### src/rtl/full_adder_behave.sv
// full_adder_behave: 1-bit full adder leaf cell for the S3 logic lab datapath library.
//
// The sum and carry outputs are purely combinational and need no clock. Registered
// copies of both, plus a saturating count of carry-generating cycles, are kept on clk.
//
// Optional build macro: FA_SELF_CHECK_EN
//   defined   - a gate-level twin (XOR/AND/OR primitives) runs beside the behavioural
//               adder; any disagreement seen on a clk edge sets the sticky fa_err flag.
//   undefined - no twin is built and fa_err is tied to 0.
//   The port list is the same in both builds.
//
// Parameters:
//   CNT_W        width of carry_cnt in bits (2..16)
//
// Ports:
//   clk          in   1      rising-edge clock
//   rst_n        in   1      asynchronous active-low reset
//   A_input      in   1      addend A
//   B_input      in   1      addend B
//   Cin_input    in   1      carry in
//   S_output     out  1      combinational sum, A ^ B ^ Cin
//   Cout_output  out  1      combinational carry, A&B | Cin&(A^B)
//   S_q          out  1      S_output registered on clk
//   Cout_q       out  1      Cout_output registered on clk
//   carry_cnt    out  CNT_W  saturating count of cycles with Cout_output = 1
//   fa_err       out  1      sticky self-check mismatch flag (0 when the twin is absent)

module full_adder_behave #(
    parameter int unsigned CNT_W = 8
) (
    input  logic             clk,
    input  logic             rst_n,
    input  logic             A_input,
    input  logic             B_input,
    input  logic             Cin_input,
    output logic             S_output,
    output logic             Cout_output,
    output logic             S_q,
    output logic             Cout_q,
    output logic [CNT_W-1:0] carry_cnt,
    output logic             fa_err
);

    // Behavioural adder: {Cout,S} is the 2-bit arithmetic sum. X/Z on any input flows
    // straight through the addition, which is the intended behaviour.
    logic [1:0] sum;

    always_comb begin
        sum = {1'b0, A_input} + {1'b0, B_input} + {1'b0, Cin_input};
    end

    assign S_output    = sum[0];
    assign Cout_output = sum[1];

    // Registered copies of the combinational outputs.
    logic sum_q;
    logic carry_q;

    always_ff @(posedge clk or negedge rst_n) begin
        if (!rst_n) begin
            sum_q   <= 1'b0;
            carry_q <= 1'b0;
        end else begin
            sum_q   <= S_output;
            carry_q <= Cout_output;
        end
    end

    assign S_q    = sum_q;
    assign Cout_q = carry_q;

    // Carry counter, holds at all-ones instead of wrapping.
    logic [CNT_W-1:0] cnt_q;
    logic [CNT_W-1:0] cnt_d;

    always_comb begin
        cnt_d = cnt_q;
        if (Cout_output && (cnt_q != {CNT_W{1'b1}})) begin
            cnt_d = cnt_q + CNT_W'(1);
        end
    end

    always_ff @(posedge clk or negedge rst_n) begin
        if (!rst_n) begin
            cnt_q <= '0;
        end else begin
            cnt_q <= cnt_d;
        end
    end

    assign carry_cnt = cnt_q;

`ifdef FA_SELF_CHECK_EN
    // Gate-level twin, structurally independent of the arithmetic form above.
    logic twin_p;
    logic twin_g;
    logic twin_t;
    logic twin_s;
    logic twin_c;

    xor u_xor_p (twin_p, A_input, B_input);
    xor u_xor_s (twin_s, twin_p, Cin_input);
    and u_and_g (twin_g, A_input, B_input);
    and u_and_t (twin_t, Cin_input, twin_p);
    or  u_or_c  (twin_c, twin_g, twin_t);

    logic mismatch;
    logic err_q;

    always_comb begin
        mismatch = (twin_s != S_output) || (twin_c != Cout_output);
    end

    // Sticky until reset.
    always_ff @(posedge clk or negedge rst_n) begin
        if (!rst_n) begin
            err_q <= 1'b0;
        end else if (mismatch) begin
            err_q <= 1'b1;
        end
    end

    assign fa_err = err_q;
`else
    assign fa_err = 1'b0;
`endif

endmodule

### config.mk
export PLATFORM = asap7
export DESIGN_NAME = full_adder_behave
export DESIGN_NICKNAME = d
export VERILOG_FILES = /design/src/rtl/full_adder_behave.sv
export SDC_FILE = /design/constraint.sdc
export NUM_CORES = 1
export LEC_CHECK = 0
export BUFFER_PORTS_ARGS = -buffer_cell BUFx2_ASAP7_75t_R
export CAP_MARGIN = 20
export CORE_AREA = 2 2 6.1 6.3
export CORNER = TC
export DETAILED_ROUTE_END_ITERATION = 7
export DIE_AREA = 0 0 8.1 8.3
export GPL_TIMING_DRIVEN = 0
export PLACE_DENSITY = 0.7
export SYNTH_ARGS = -nofsm -noshare
export SYNTH_HDL_FRONTEND = slang
export SYNTH_SLANG_ARGS = --single-unit
### constraint.sdc
# times in ps, capacitances in fF
create_clock -name clk -period 268 [get_ports clk]
set_clock_uncertainty 20 [all_clocks]
set_input_delay 40.2 -clock clk [delete_from_list [all_inputs] [get_ports clk]]
set_output_delay 40.2 -clock clk [all_outputs]
set_load 5 [all_outputs]
==> results of run 1 <==
[per-stage QoR]
step           worst slack, ps  instances
2_1_floorplan             9.16         56
3_3_place_gp              2.89        102
3_5_place_dp              3.13        102
4_1_cts                   23.7        108
5_1_grt                   17.6        108
6_report                  25.1        108
[logic make-up after synthesis]
group	after synthesis	share of synthesized area
XOR/XNOR	3	0.0682
AND/OR/NAND/NOR	12	0.171
adder cells (fa/ha/maj)	1	0.0289
buffers and inverters	13	0.0847
flip-flops	10	0.537
AO/OA/AOI/OAI	6	0.0971
other	2	0.0124
[layout by cell type (no fill, tap or decap)]
cell type	Yosys	layout
INVx1	12	12
BUFx8	0	1
NOR2x1	2	2
OA211x2	2	2
AOI21x1	3	3
BUFx2	1	22
NOR3x1	1	1
NAND2x1	1	1
FAx1	1	1
OR4x1	3	3
OR3x1	2	2
AND4x1	1	1
OR5x1	1	1
XNOR2x2	3	3
OR2x2	1	1
DFFASRHQNx1	10	10
TIEHIx1	1	10
OA21x2	1	1
TIELOx1	1	1
[sequential cells by signal, indices dropped and copies added, names as in the netlist]
name,count
S_q,1
Cout_q,1
carry_cnt,8
[metal layers]
| layer | share of wire | global-route usage | up-vias |
|---|---|---|---|
| M7 | 0 | 0 | - |
| M6 | 0 | 0 | 0 |
| M5 | 0.11 | 0.0249 | 0 |
| M4 | 0.071 | 0.0114 | 14 |
| M3 | 0.45 | 0.0478 | 26 |
| M2 | 0.36 | 0.0509 | 269 |
| M1 | - | - | 196 |
[timing repair]
| action | in CTS | in global routing |
|---|---|---|
| hold endpoints to repair | 10 | 0 |
| gates resized for setup | 0 | 0 |
| setup buffers | 0 | 0 |
| hold buffers | 2 | 0 |
[final cells by class]
| cell class | count | area, um2 | share of cell area |
|---|---|---|---|
| Timing Repair Buffer | 18 | 1.31 | 0.131 |
| Buffer | 1 | 0.0729 | 0.00727 |
| Sequential cell | 10 | 3.79 | 0.378 |
| Inverter | 12 | 0.525 | 0.0523 |
| Tie cell | 11 | 0.481 | 0.0480 |
| Clock buffer | 4 | 0.394 | 0.0392 |
| Multi-Input combinational cell | 22 | 2.58 | 0.257 |
| Tap cell | 30 | 0.875 | 0.0872 |
[worst max path at each step]
stage                        from           end  slack [ps]  depth (start not counted)
after floorplan           B_input  carry_cnt[1]           9                          4
after global placement    B_input  carry_cnt[3]           3                          5
after detailed placement  B_input  carry_cnt[3]           3                          5
after CTS                 B_input      S_output          24                          4
after global routing      B_input      S_output          18                          4
final                     B_input      S_output          25                          4
[power by group through the flow]
stage | combinational, mW | sequential, mW | clock, mW
after CTS | 0.105 | 0.0900 | 0.0390
after floorplan | 0.0794 | 0.0876 | 0
after global placement | 0.104 | 0.0906 | 0
after detailed placement | 0.105 | 0.0912 | 0
final | 0.104 | 0.0900 | 0.0386
after global routing | 0.109 | 0.0918 | 0.0403
[worst min-delay path, delay by kind of cell]
family	cells	cell delay (ps)
buf+inv	3	60
==> flow_summary.toml, run 1 <==
[global_route]
grt_pass1_wl_um = 229
grt_util_all_layers = 0.0271
grt_max_degree = 11
grt_overflow = 0
grt_pass1_vias = 483

[worst_setup_path]
crit_path_cell_trace = "BUFx2 -> FAx1 -> INVx1 -> BUFx2"
ff2ff_setup_slack_ps = 32
worstRegToRegCells = 3
critPathMostFrequentCell = "BUFx2"
path_max_fanout = 5
critPathBufInv = 3
worstReg2RegStart = "carry_cnt[1]"
cp_slowest_cell = "FAx1"
startpoint_type = "input port"
r2r_end = "carry_cnt[3]"
critPathKind = "input port to output pin"
cp.arrival_ps = 183
cp-end-kind = "output pin"
slowest_delay_ps = 76
cp.required_ps = 208
critical_path.top_delay_family = "adder cells"

[timing]
drv_slew = 0
maxClockFrequency_ghz = 4.12
fin_crit_sh = 0.906
rsz0062_at_grt = "no"
max_slew.worst_pin.slew_ps = 95.2
setup_viol = 0
hold_viol = 0
fin_hold_ws_ps = 7.85
period_needed_ps = 243
maxSlewHeadroom = 0.702
tns_ps = 0

[layout]
n_antenna_cell = 0
nets = 85
final_cell_area_um2 = 10.0
area_growth_pct = 42.1
fin_util = 0.620
fillers = 103
drive_gt1_frac = 0.385

[routing]
avgRoutedWirePerCell_um = 1.31
drt_wl_total_um = 141
dr_total_vias = 505
ant_nets = 0
drt_iter0_drc = 13
vias_per_cell = 4.68
drt-m2-wl_um = 51
dr.pass1.iters = 2
post-route-drc-count = 0
wl_m3_um = 63
wl_m4_um = 10

[power_and_ir_drop]
power_frac_comb = 0.447
vdd_drop_max_mv = 4.61
totalPowerFinal_mw = 0.232
p_int_mw = 0.134
switchingPower_mw = 0.0986
clockPowerShare = 0.166
sequentialPowerShare = 0.387
p_leak_nw = 6.05
p_per_area_nw_per_um2 = 23200
swShare = 0.424

[logic_synthesis]
synthCells = 47
syn-cell-area_um2 = 7.06
synthFlopType = "DFFASRHQNx1"
synthArstFlopShare = 1.00
synth_warnings = 1
synth.distinct_cells = 18
synthTopCellsByArea = "DFFASRHQNx1 54%, INVx1 7.4%, XNOR2x2 6.8%"
synth_top_area_frac = 0.537
yosys.area.top_type = "DFFASRHQNx1"
seq_area_frac_synth = 0.537
synth_common_cells = "12 x INVx1, 10 x DFFASRHQNx1, 3 x AOI21x1, 3 x OR4x1, 3 x XNOR2x2"
yosysMostFrequentCell = "INVx1"
synth_area_per_cell_um2 = 0.150
synth-seq-cells = 10

[cts]
cts.clk_slew.worst_paths_ps = 20
clock_path_buffers = 2
cts_buffers = 3
htree_levels = 1
cts_sinks = 10
cts_tree = "built"
ctsRootBufferMaster = "BUFx2"
clock_latency_ps = 39

[placement]
dpl_cell_area_um2 = 9.49
io_buffers = 16
post-dp-hpwl_um = 116
gp_congestion = 0.509

[floorplan]
io_pins = 18
die-area_um2 = 67.2
start_util = 0.436
fp.coreArea_um2 = 16.2
die_x_um = 8.10
num_rows = 15
die_height_um = 8.30

[outcome]
status = "completed"

[run]
max-cap-violations = 0

[hold_path]
min_path_type = "input port to async pin"
(Power assumes the default switching activity.)
==> run 2: changes to the inputs <==
- ABC_AREA: default -> 1
- CORE_AREA: 2 2 6.1 6.3 -> default
- CORE_MARGIN: default -> 2
- CORE_UTILIZATION: default -> 50
- DIE_AREA: 0 0 8.1 8.3 -> default
- PLACE_DENSITY: 0.7 -> 0.76
==> run 2 against run 1 <==
Power rose by 26%. Combinational power up 54%. Synthesized cell count up 36%. Via count rose by 12%. Maximum frequency is 1.2% lower. Core utilization rose by 9.6 points. Cell count rose by 16%. Global-route usage increased by 0.31 points. Worst setup slack got worse by 3.0 ps.
==> flow_summary.toml, run 2 <==
[routing]
wl_m4_um = 13
vias_per_cell = 4.54
post-route-drc-count = 0
drt_iter0_drc = 10
ant_nets = 0
wl_m3_um = 65
drt_wl_total_um = 145
avgRoutedWirePerCell_um = 1.16
dr.pass1.iters = 2
dr_total_vias = 568
drt-m2-wl_um = 51

[timing]
maxClockFrequency_ghz = 4.07
tns_ps = 0
fin_crit_sh = 0.918
period_needed_ps = 246
fin_hold_ws_ps = 6.35
hold_viol = 0
drv_slew = 0
setup_viol = 0
rsz0062_at_grt = "no"
max_slew.worst_pin.slew_ps = 99.5
maxSlewHeadroom = 0.689

[global_route]
grt_pass1_vias = 588
grt_pass1_wl_um = 258
grt_max_degree = 11
grt_util_all_layers = 0.0302
grt_overflow = 0

[floorplan]
die-area_um2 = 68.8
die_height_um = 8.30
start_util = 0.541
die_x_um = 8.30
num_rows = 15
fp.coreArea_um2 = 17.1
io_pins = 18

[placement]
dpl_cell_area_um2 = 11.7
io_buffers = 16
gp_congestion = 0.500
post-dp-hpwl_um = 130

[power_and_ir_drop]
p_per_area_nw_per_um2 = 23900
p_leak_nw = 7.75
vdd_drop_max_mv = 6.01

[logic_synthesis]
synth-compound-area-share = 0.120
synth_comb_area_leader = "simple AND/OR/NAND/NOR gates"
syn-cell-area_um2 = 9.23
synth-xor-area-share = 0.0537
synthCells = 64
yosysMostFrequentCell = "INVx1"
synthTopCellsByArea = "DFFASRHQNx1 41%, NOR2x2 7.9%, INVx1 5.2%"
synth-seq-cells = 10
yosys.area.top_type = "DFFASRHQNx1"
synthSimpleGateAreaFrac = 0.305
synth_fa_ha_area_frac = 0.0221
seq_area_frac_synth = 0.411
synthArstFlopShare = 1.00
synthFlopType = "DFFASRHQNx1"
synth_area_per_cell_um2 = 0.144
synth_top_area_frac = 0.411
synth.distinct_cells = 21
synth_common_cells = "11 x INVx1, 10 x DFFASRHQNx1, 5 x NOR2x1, 5 x NOR2x2"
synth_warnings = 1

[layout]
area_growth_pct = 32.2
final_common_cell = "BUFx2"
layout_common_cells = "22 x BUFx2, 11 x INVx1, 10 x DFFASRHQNx1, 10 x TIEHIx1"
n_antenna_cell = 0
drive_gt1_frac = 0.453
largest_reg_flops = 8
nets = 102
final_cell_area_um2 = 12.2

[cts]
cts.clk_slew.worst_paths_ps = 20
cts_tree = "built"
htree_levels = 1
ctsRootBufferMaster = "BUFx2"
clock_path_buffers = 2
clock_latency_ps = 40
cts_setup_buffers = 0
cts_buffers = 3
cts_sinks = 10

[worst_setup_path]
cp-end-kind = "output pin"
cp.arrival_ps = 186
critPathKind = "input port to output pin"
cp.required_ps = 208
startpoint_type = "input port"
path_max_fanout = 4

[outcome]
status = "completed"

[run]
max-cap-violations = 0

[hold_path]
min_path_type = "input port to async pin"
## run 2: layout make-up
cell class | instances | area (um2)
Fill cell | 90 | 4.86
Multi-Input combinational cell | 37 | 4.62
Sequential cell | 10 | 3.79
Timing Repair Buffer | 18 | 1.31
Tap cell | 30 | 0.875
Inverter | 14 | 0.656
Tie cell | 11 | 0.481
Clock buffer | 4 | 0.394
Buffer | 1 | 0.0729
## run 2: path summary, 6_finish.rpt
check                           slack [ps]    startpoint            to  cells past startpoint
max in group asynchronous              204         rst_n           S_q                      3
worst min register to register          39  carry_cnt[7]  carry_cnt[7]                      1
worst min-delay path                     6         rst_n  carry_cnt[3]                      3
worst max register to register          37  carry_cnt[0]  carry_cnt[2]                      5
worst max-delay path                    22       B_input      S_output                      4
min in group clk                        10     Cin_input           S_q                      3
## run 2: report_power, final
part | leakage (nW) | switching (mW) | internal [mW]
registers | 1.84 | 0.0250 | 0.0672
clock network | 0.443 | 0.0153 | 0.0238
logic | 5.47 | 0.100 | 0.0603
## run 2: per-stage QoR
step	util	cells	worst slack (ps)	total power [mW]
3_5_place_dp	0.684	119	14.8	0.255
6_report	0.715	125	22.1	0.292
5_1_grt	0.715	125	15.9	0.303
4_1_cts	0.715	125	20.8	0.295
3_3_place_gp	0.684	119	18.2	0.254
2_1_floorplan	-	73	31.8	0.225
## run 2: worst max-delay path: stages
cell   delay, ps
BUFx2         18
FAx1          78
INVx1         18
BUFx2         30
## run 2: timing repair
item                      in CTS  in global routing
hold endpoints to repair      10                  0
resized for setup              0                  0
hold buffers                   2                  0
## run 2: cells by family after synthesis
| family | after synthesis |
|---|---|
| simple gates | 23 |
| buf+inv | 15 |
| compound gates | 10 |
| flops | 10 |
| xor+xnor | 3 |
| other cells | 2 |
| fa+ha+maj | 1 |
## run 2: metal layers
metal / vias to the layer above / share of wire / track usage
M1: 233 / - / -
M2: 292 / 0.35 / 0.0549
M3: 27 / 0.45 / 0.0553
M4: 16 / 0.090 / 0.0144
M5: 0 / 0.10 / 0.0249
M6: 0 / 0 / 0
M7: - / 0 / 0
==> run 3: changes to the inputs <==
- CAP_MARGIN: 20 -> default
- SETUP_SLACK_MARGIN: default -> 5.0
- clock period: 268 -> 240 ps (I/O delays scaled with it)
==> run 3 against run 2 <==
Combinational power increased by 20%. Core utilization increased by 2.1 points. Hold slack got worse by 4.6 ps. Sequential power increased by 11%. Sequential cell count unchanged. Power increased by 16%. Clock power increased by 12%. Via count increased by 2.3%. Largest cell class unchanged. Highest routed layer unchanged.
==> flow_summary.toml, run 3 (synthesis gave the netlist of run 2 again) <==
[outcome]
status = "completed"

[worst_setup_path]
cp-startpoint = "carry_cnt[0]"
cp.arrival_ps = 233
worstReg2RegStart = "carry_cnt[0]"
startpoint_type = "flip-flop"
r2r_end = "carry_cnt[0]"
cp.required_ps = 245
worstRegToRegCells = 4
critPathKind = "flip-flop to flip-flop"
cp-end-kind = "flip-flop"
path_max_fanout = 6
ff2ff_setup_slack_ps = 11
cp-endpoint = "carry_cnt[0]"

[timing]
finalWorstSetupSlack_ps = 11.3
fin_crit_sh = 0.953
maxClockFrequency_ghz = 4.37
setup_viol = 0
drv_slew = 0
period_needed_ps = 229
max_slew.worst_pin.slew_ps = 62.1
rsz0062_at_grt = "no"
hold_viol = 0
maxSlewHeadroom = 0.806
tns_ps = 0

[global_route]
grt_pass1_vias = 606
busiest_layer = "M3"
grt_overflow = 0
grt_use_m2 = 0.0538
use_m3 = 0.0580
grt_max_degree = 11
grt_pass1_wl_um = 262
m4_usage = 0.0144
grt_util_all_layers = 0.0306

[layout]
largest_reg_flops = 8
nets = 106
final_common_cell = "BUFx2"
drive_gt1_frac = 0.475
final_cells = 129
final_cell_area_um2 = 12.6
layout_common_cells = "22 x BUFx2, 11 x INVx1, 10 x DFFASRHQNx1, 10 x TIEHIx1"
n_antenna_cell = 0
area_growth_pct = 36.0
fillers = 89

[cts]
cts.clk_slew.worst_paths_ps = 20
htree_levels = 1
cts_sinks = 10
ctsRootBufferMaster = "BUFx2"
cts_buffers = 3
cts_tree = "built"
clock_latency_ps = 40
ctsResizeCount = 0
clock_path_buffers = 2

[power_and_ir_drop]
sequentialPowerShare = 0.301
clockPowerShare = 0.129
vdd_drop_max_mv = 6.69
power_frac_comb = 0.569
p_leak_nw = 8.19
p_per_area_nw_per_um2 = 26800
swShare = 0.473
p_int_mw = 0.178
switchingPower_mw = 0.159
totalPowerFinal_mw = 0.337

[routing]
post-route-drc-count = 0
drt_wl_total_um = 150
dr_total_vias = 581
dr.pass1.iters = 3
avgRoutedWirePerCell_um = 1.16
vias_per_cell = 4.50
ant_nets = 0
drt_iter0_drc = 8

[placement]
dp.cells = 119
place_ws_ps = -9.00
io_buffers = 16
post-dp-hpwl_um = 130
dpl_cell_area_um2 = 11.7
gp_congestion = 0.500

[run]
max-cap-violations = 0

[floorplan]
fp.coreArea_um2 = 17.1
die_x_um = 8.30
die-area_um2 = 68.8
die_height_um = 8.30
num_rows = 15
io_pins = 18
start_util = 0.541

[hold_path]
min_path_type = "input port to async pin"
## run 3: cell types whose count changed in the layout (fill, tap and decap cells not counted), sizes merged
| cell | change |
|---|---|
| BUF | +4 |
## run 3: per-layer routing
layer	vias to the layer above	wire (um)	part of all wire
M1	241	-	-
M2	300	51	0.34
M3	25	70	0.47
M4	15	13	0.087
M5	0	15	0.10
M6	0	0	0
M7	-	0	0
## run 3: final cells by class
type	count	area [um2]	share of cell area
repair buffers	22	1.66	0.132
flip-flops and latches	10	3.79	0.302
multi-input cells	37	4.62	0.368
tie cells	11	0.481	0.0383
well taps	30	0.875	0.0697
inverters	14	0.656	0.0523
clock buffers	4	0.394	0.0314
plain buffers	1	0.0729	0.00581
## run 3: worst max-delay path, cell delays in order (launching register included)
cell and delay (ps):
DFFASRHQNx1 76, NOR2x2 36, NAND2x2 28, OAI21x1 17
XOR2x2 36
## run 3: timing repair
item / CTS / global route
hold buffers: 2 / 0
pin swaps: 1 / 0
setup endpoints to repair: 3 / 2
endpoints found under the hold margin: 10 / 0
setup buffers: 2 / 2
gates cloned: 0 / 0
## run 3: power by group through the flow
stage          clock (mW)  sequential (mW)  combinational, mW
2_1_floorplan           0            0.102              0.149
3_3_place_gp            0            0.104              0.179
3_5_place_dp            0            0.104              0.181
4_1_cts            0.0440            0.102              0.187
5_1_grt            0.0461            0.103              0.201
6_report           0.0436            0.102              0.192
## run 3: per-stage QoR
step           hold slack [ps]  utilization
6_report                  1.72        0.736
5_1_grt                   2.79        0.736
4_1_cts                   2.12        0.726
3_5_place_dp              18.8        0.684
3_3_place_gp              18.9        0.684
2_1_floorplan            -5.16            -
## run 3: how the worst min path moves through the flow
stage / to / from / slack (ps) / depth (start not counted)
floorplan: Cout_q / rst_n / -5 / 0
global placement: carry_cnt[2] / rst_n / 19 / 1
detailed placement: carry_cnt[0] / rst_n / 19 / 1
CTS: carry_cnt[3] / rst_n / 2 / 3
global route: carry_cnt[3] / rst_n / 3 / 3
finish: carry_cnt[3] / rst_n / 2 / 3
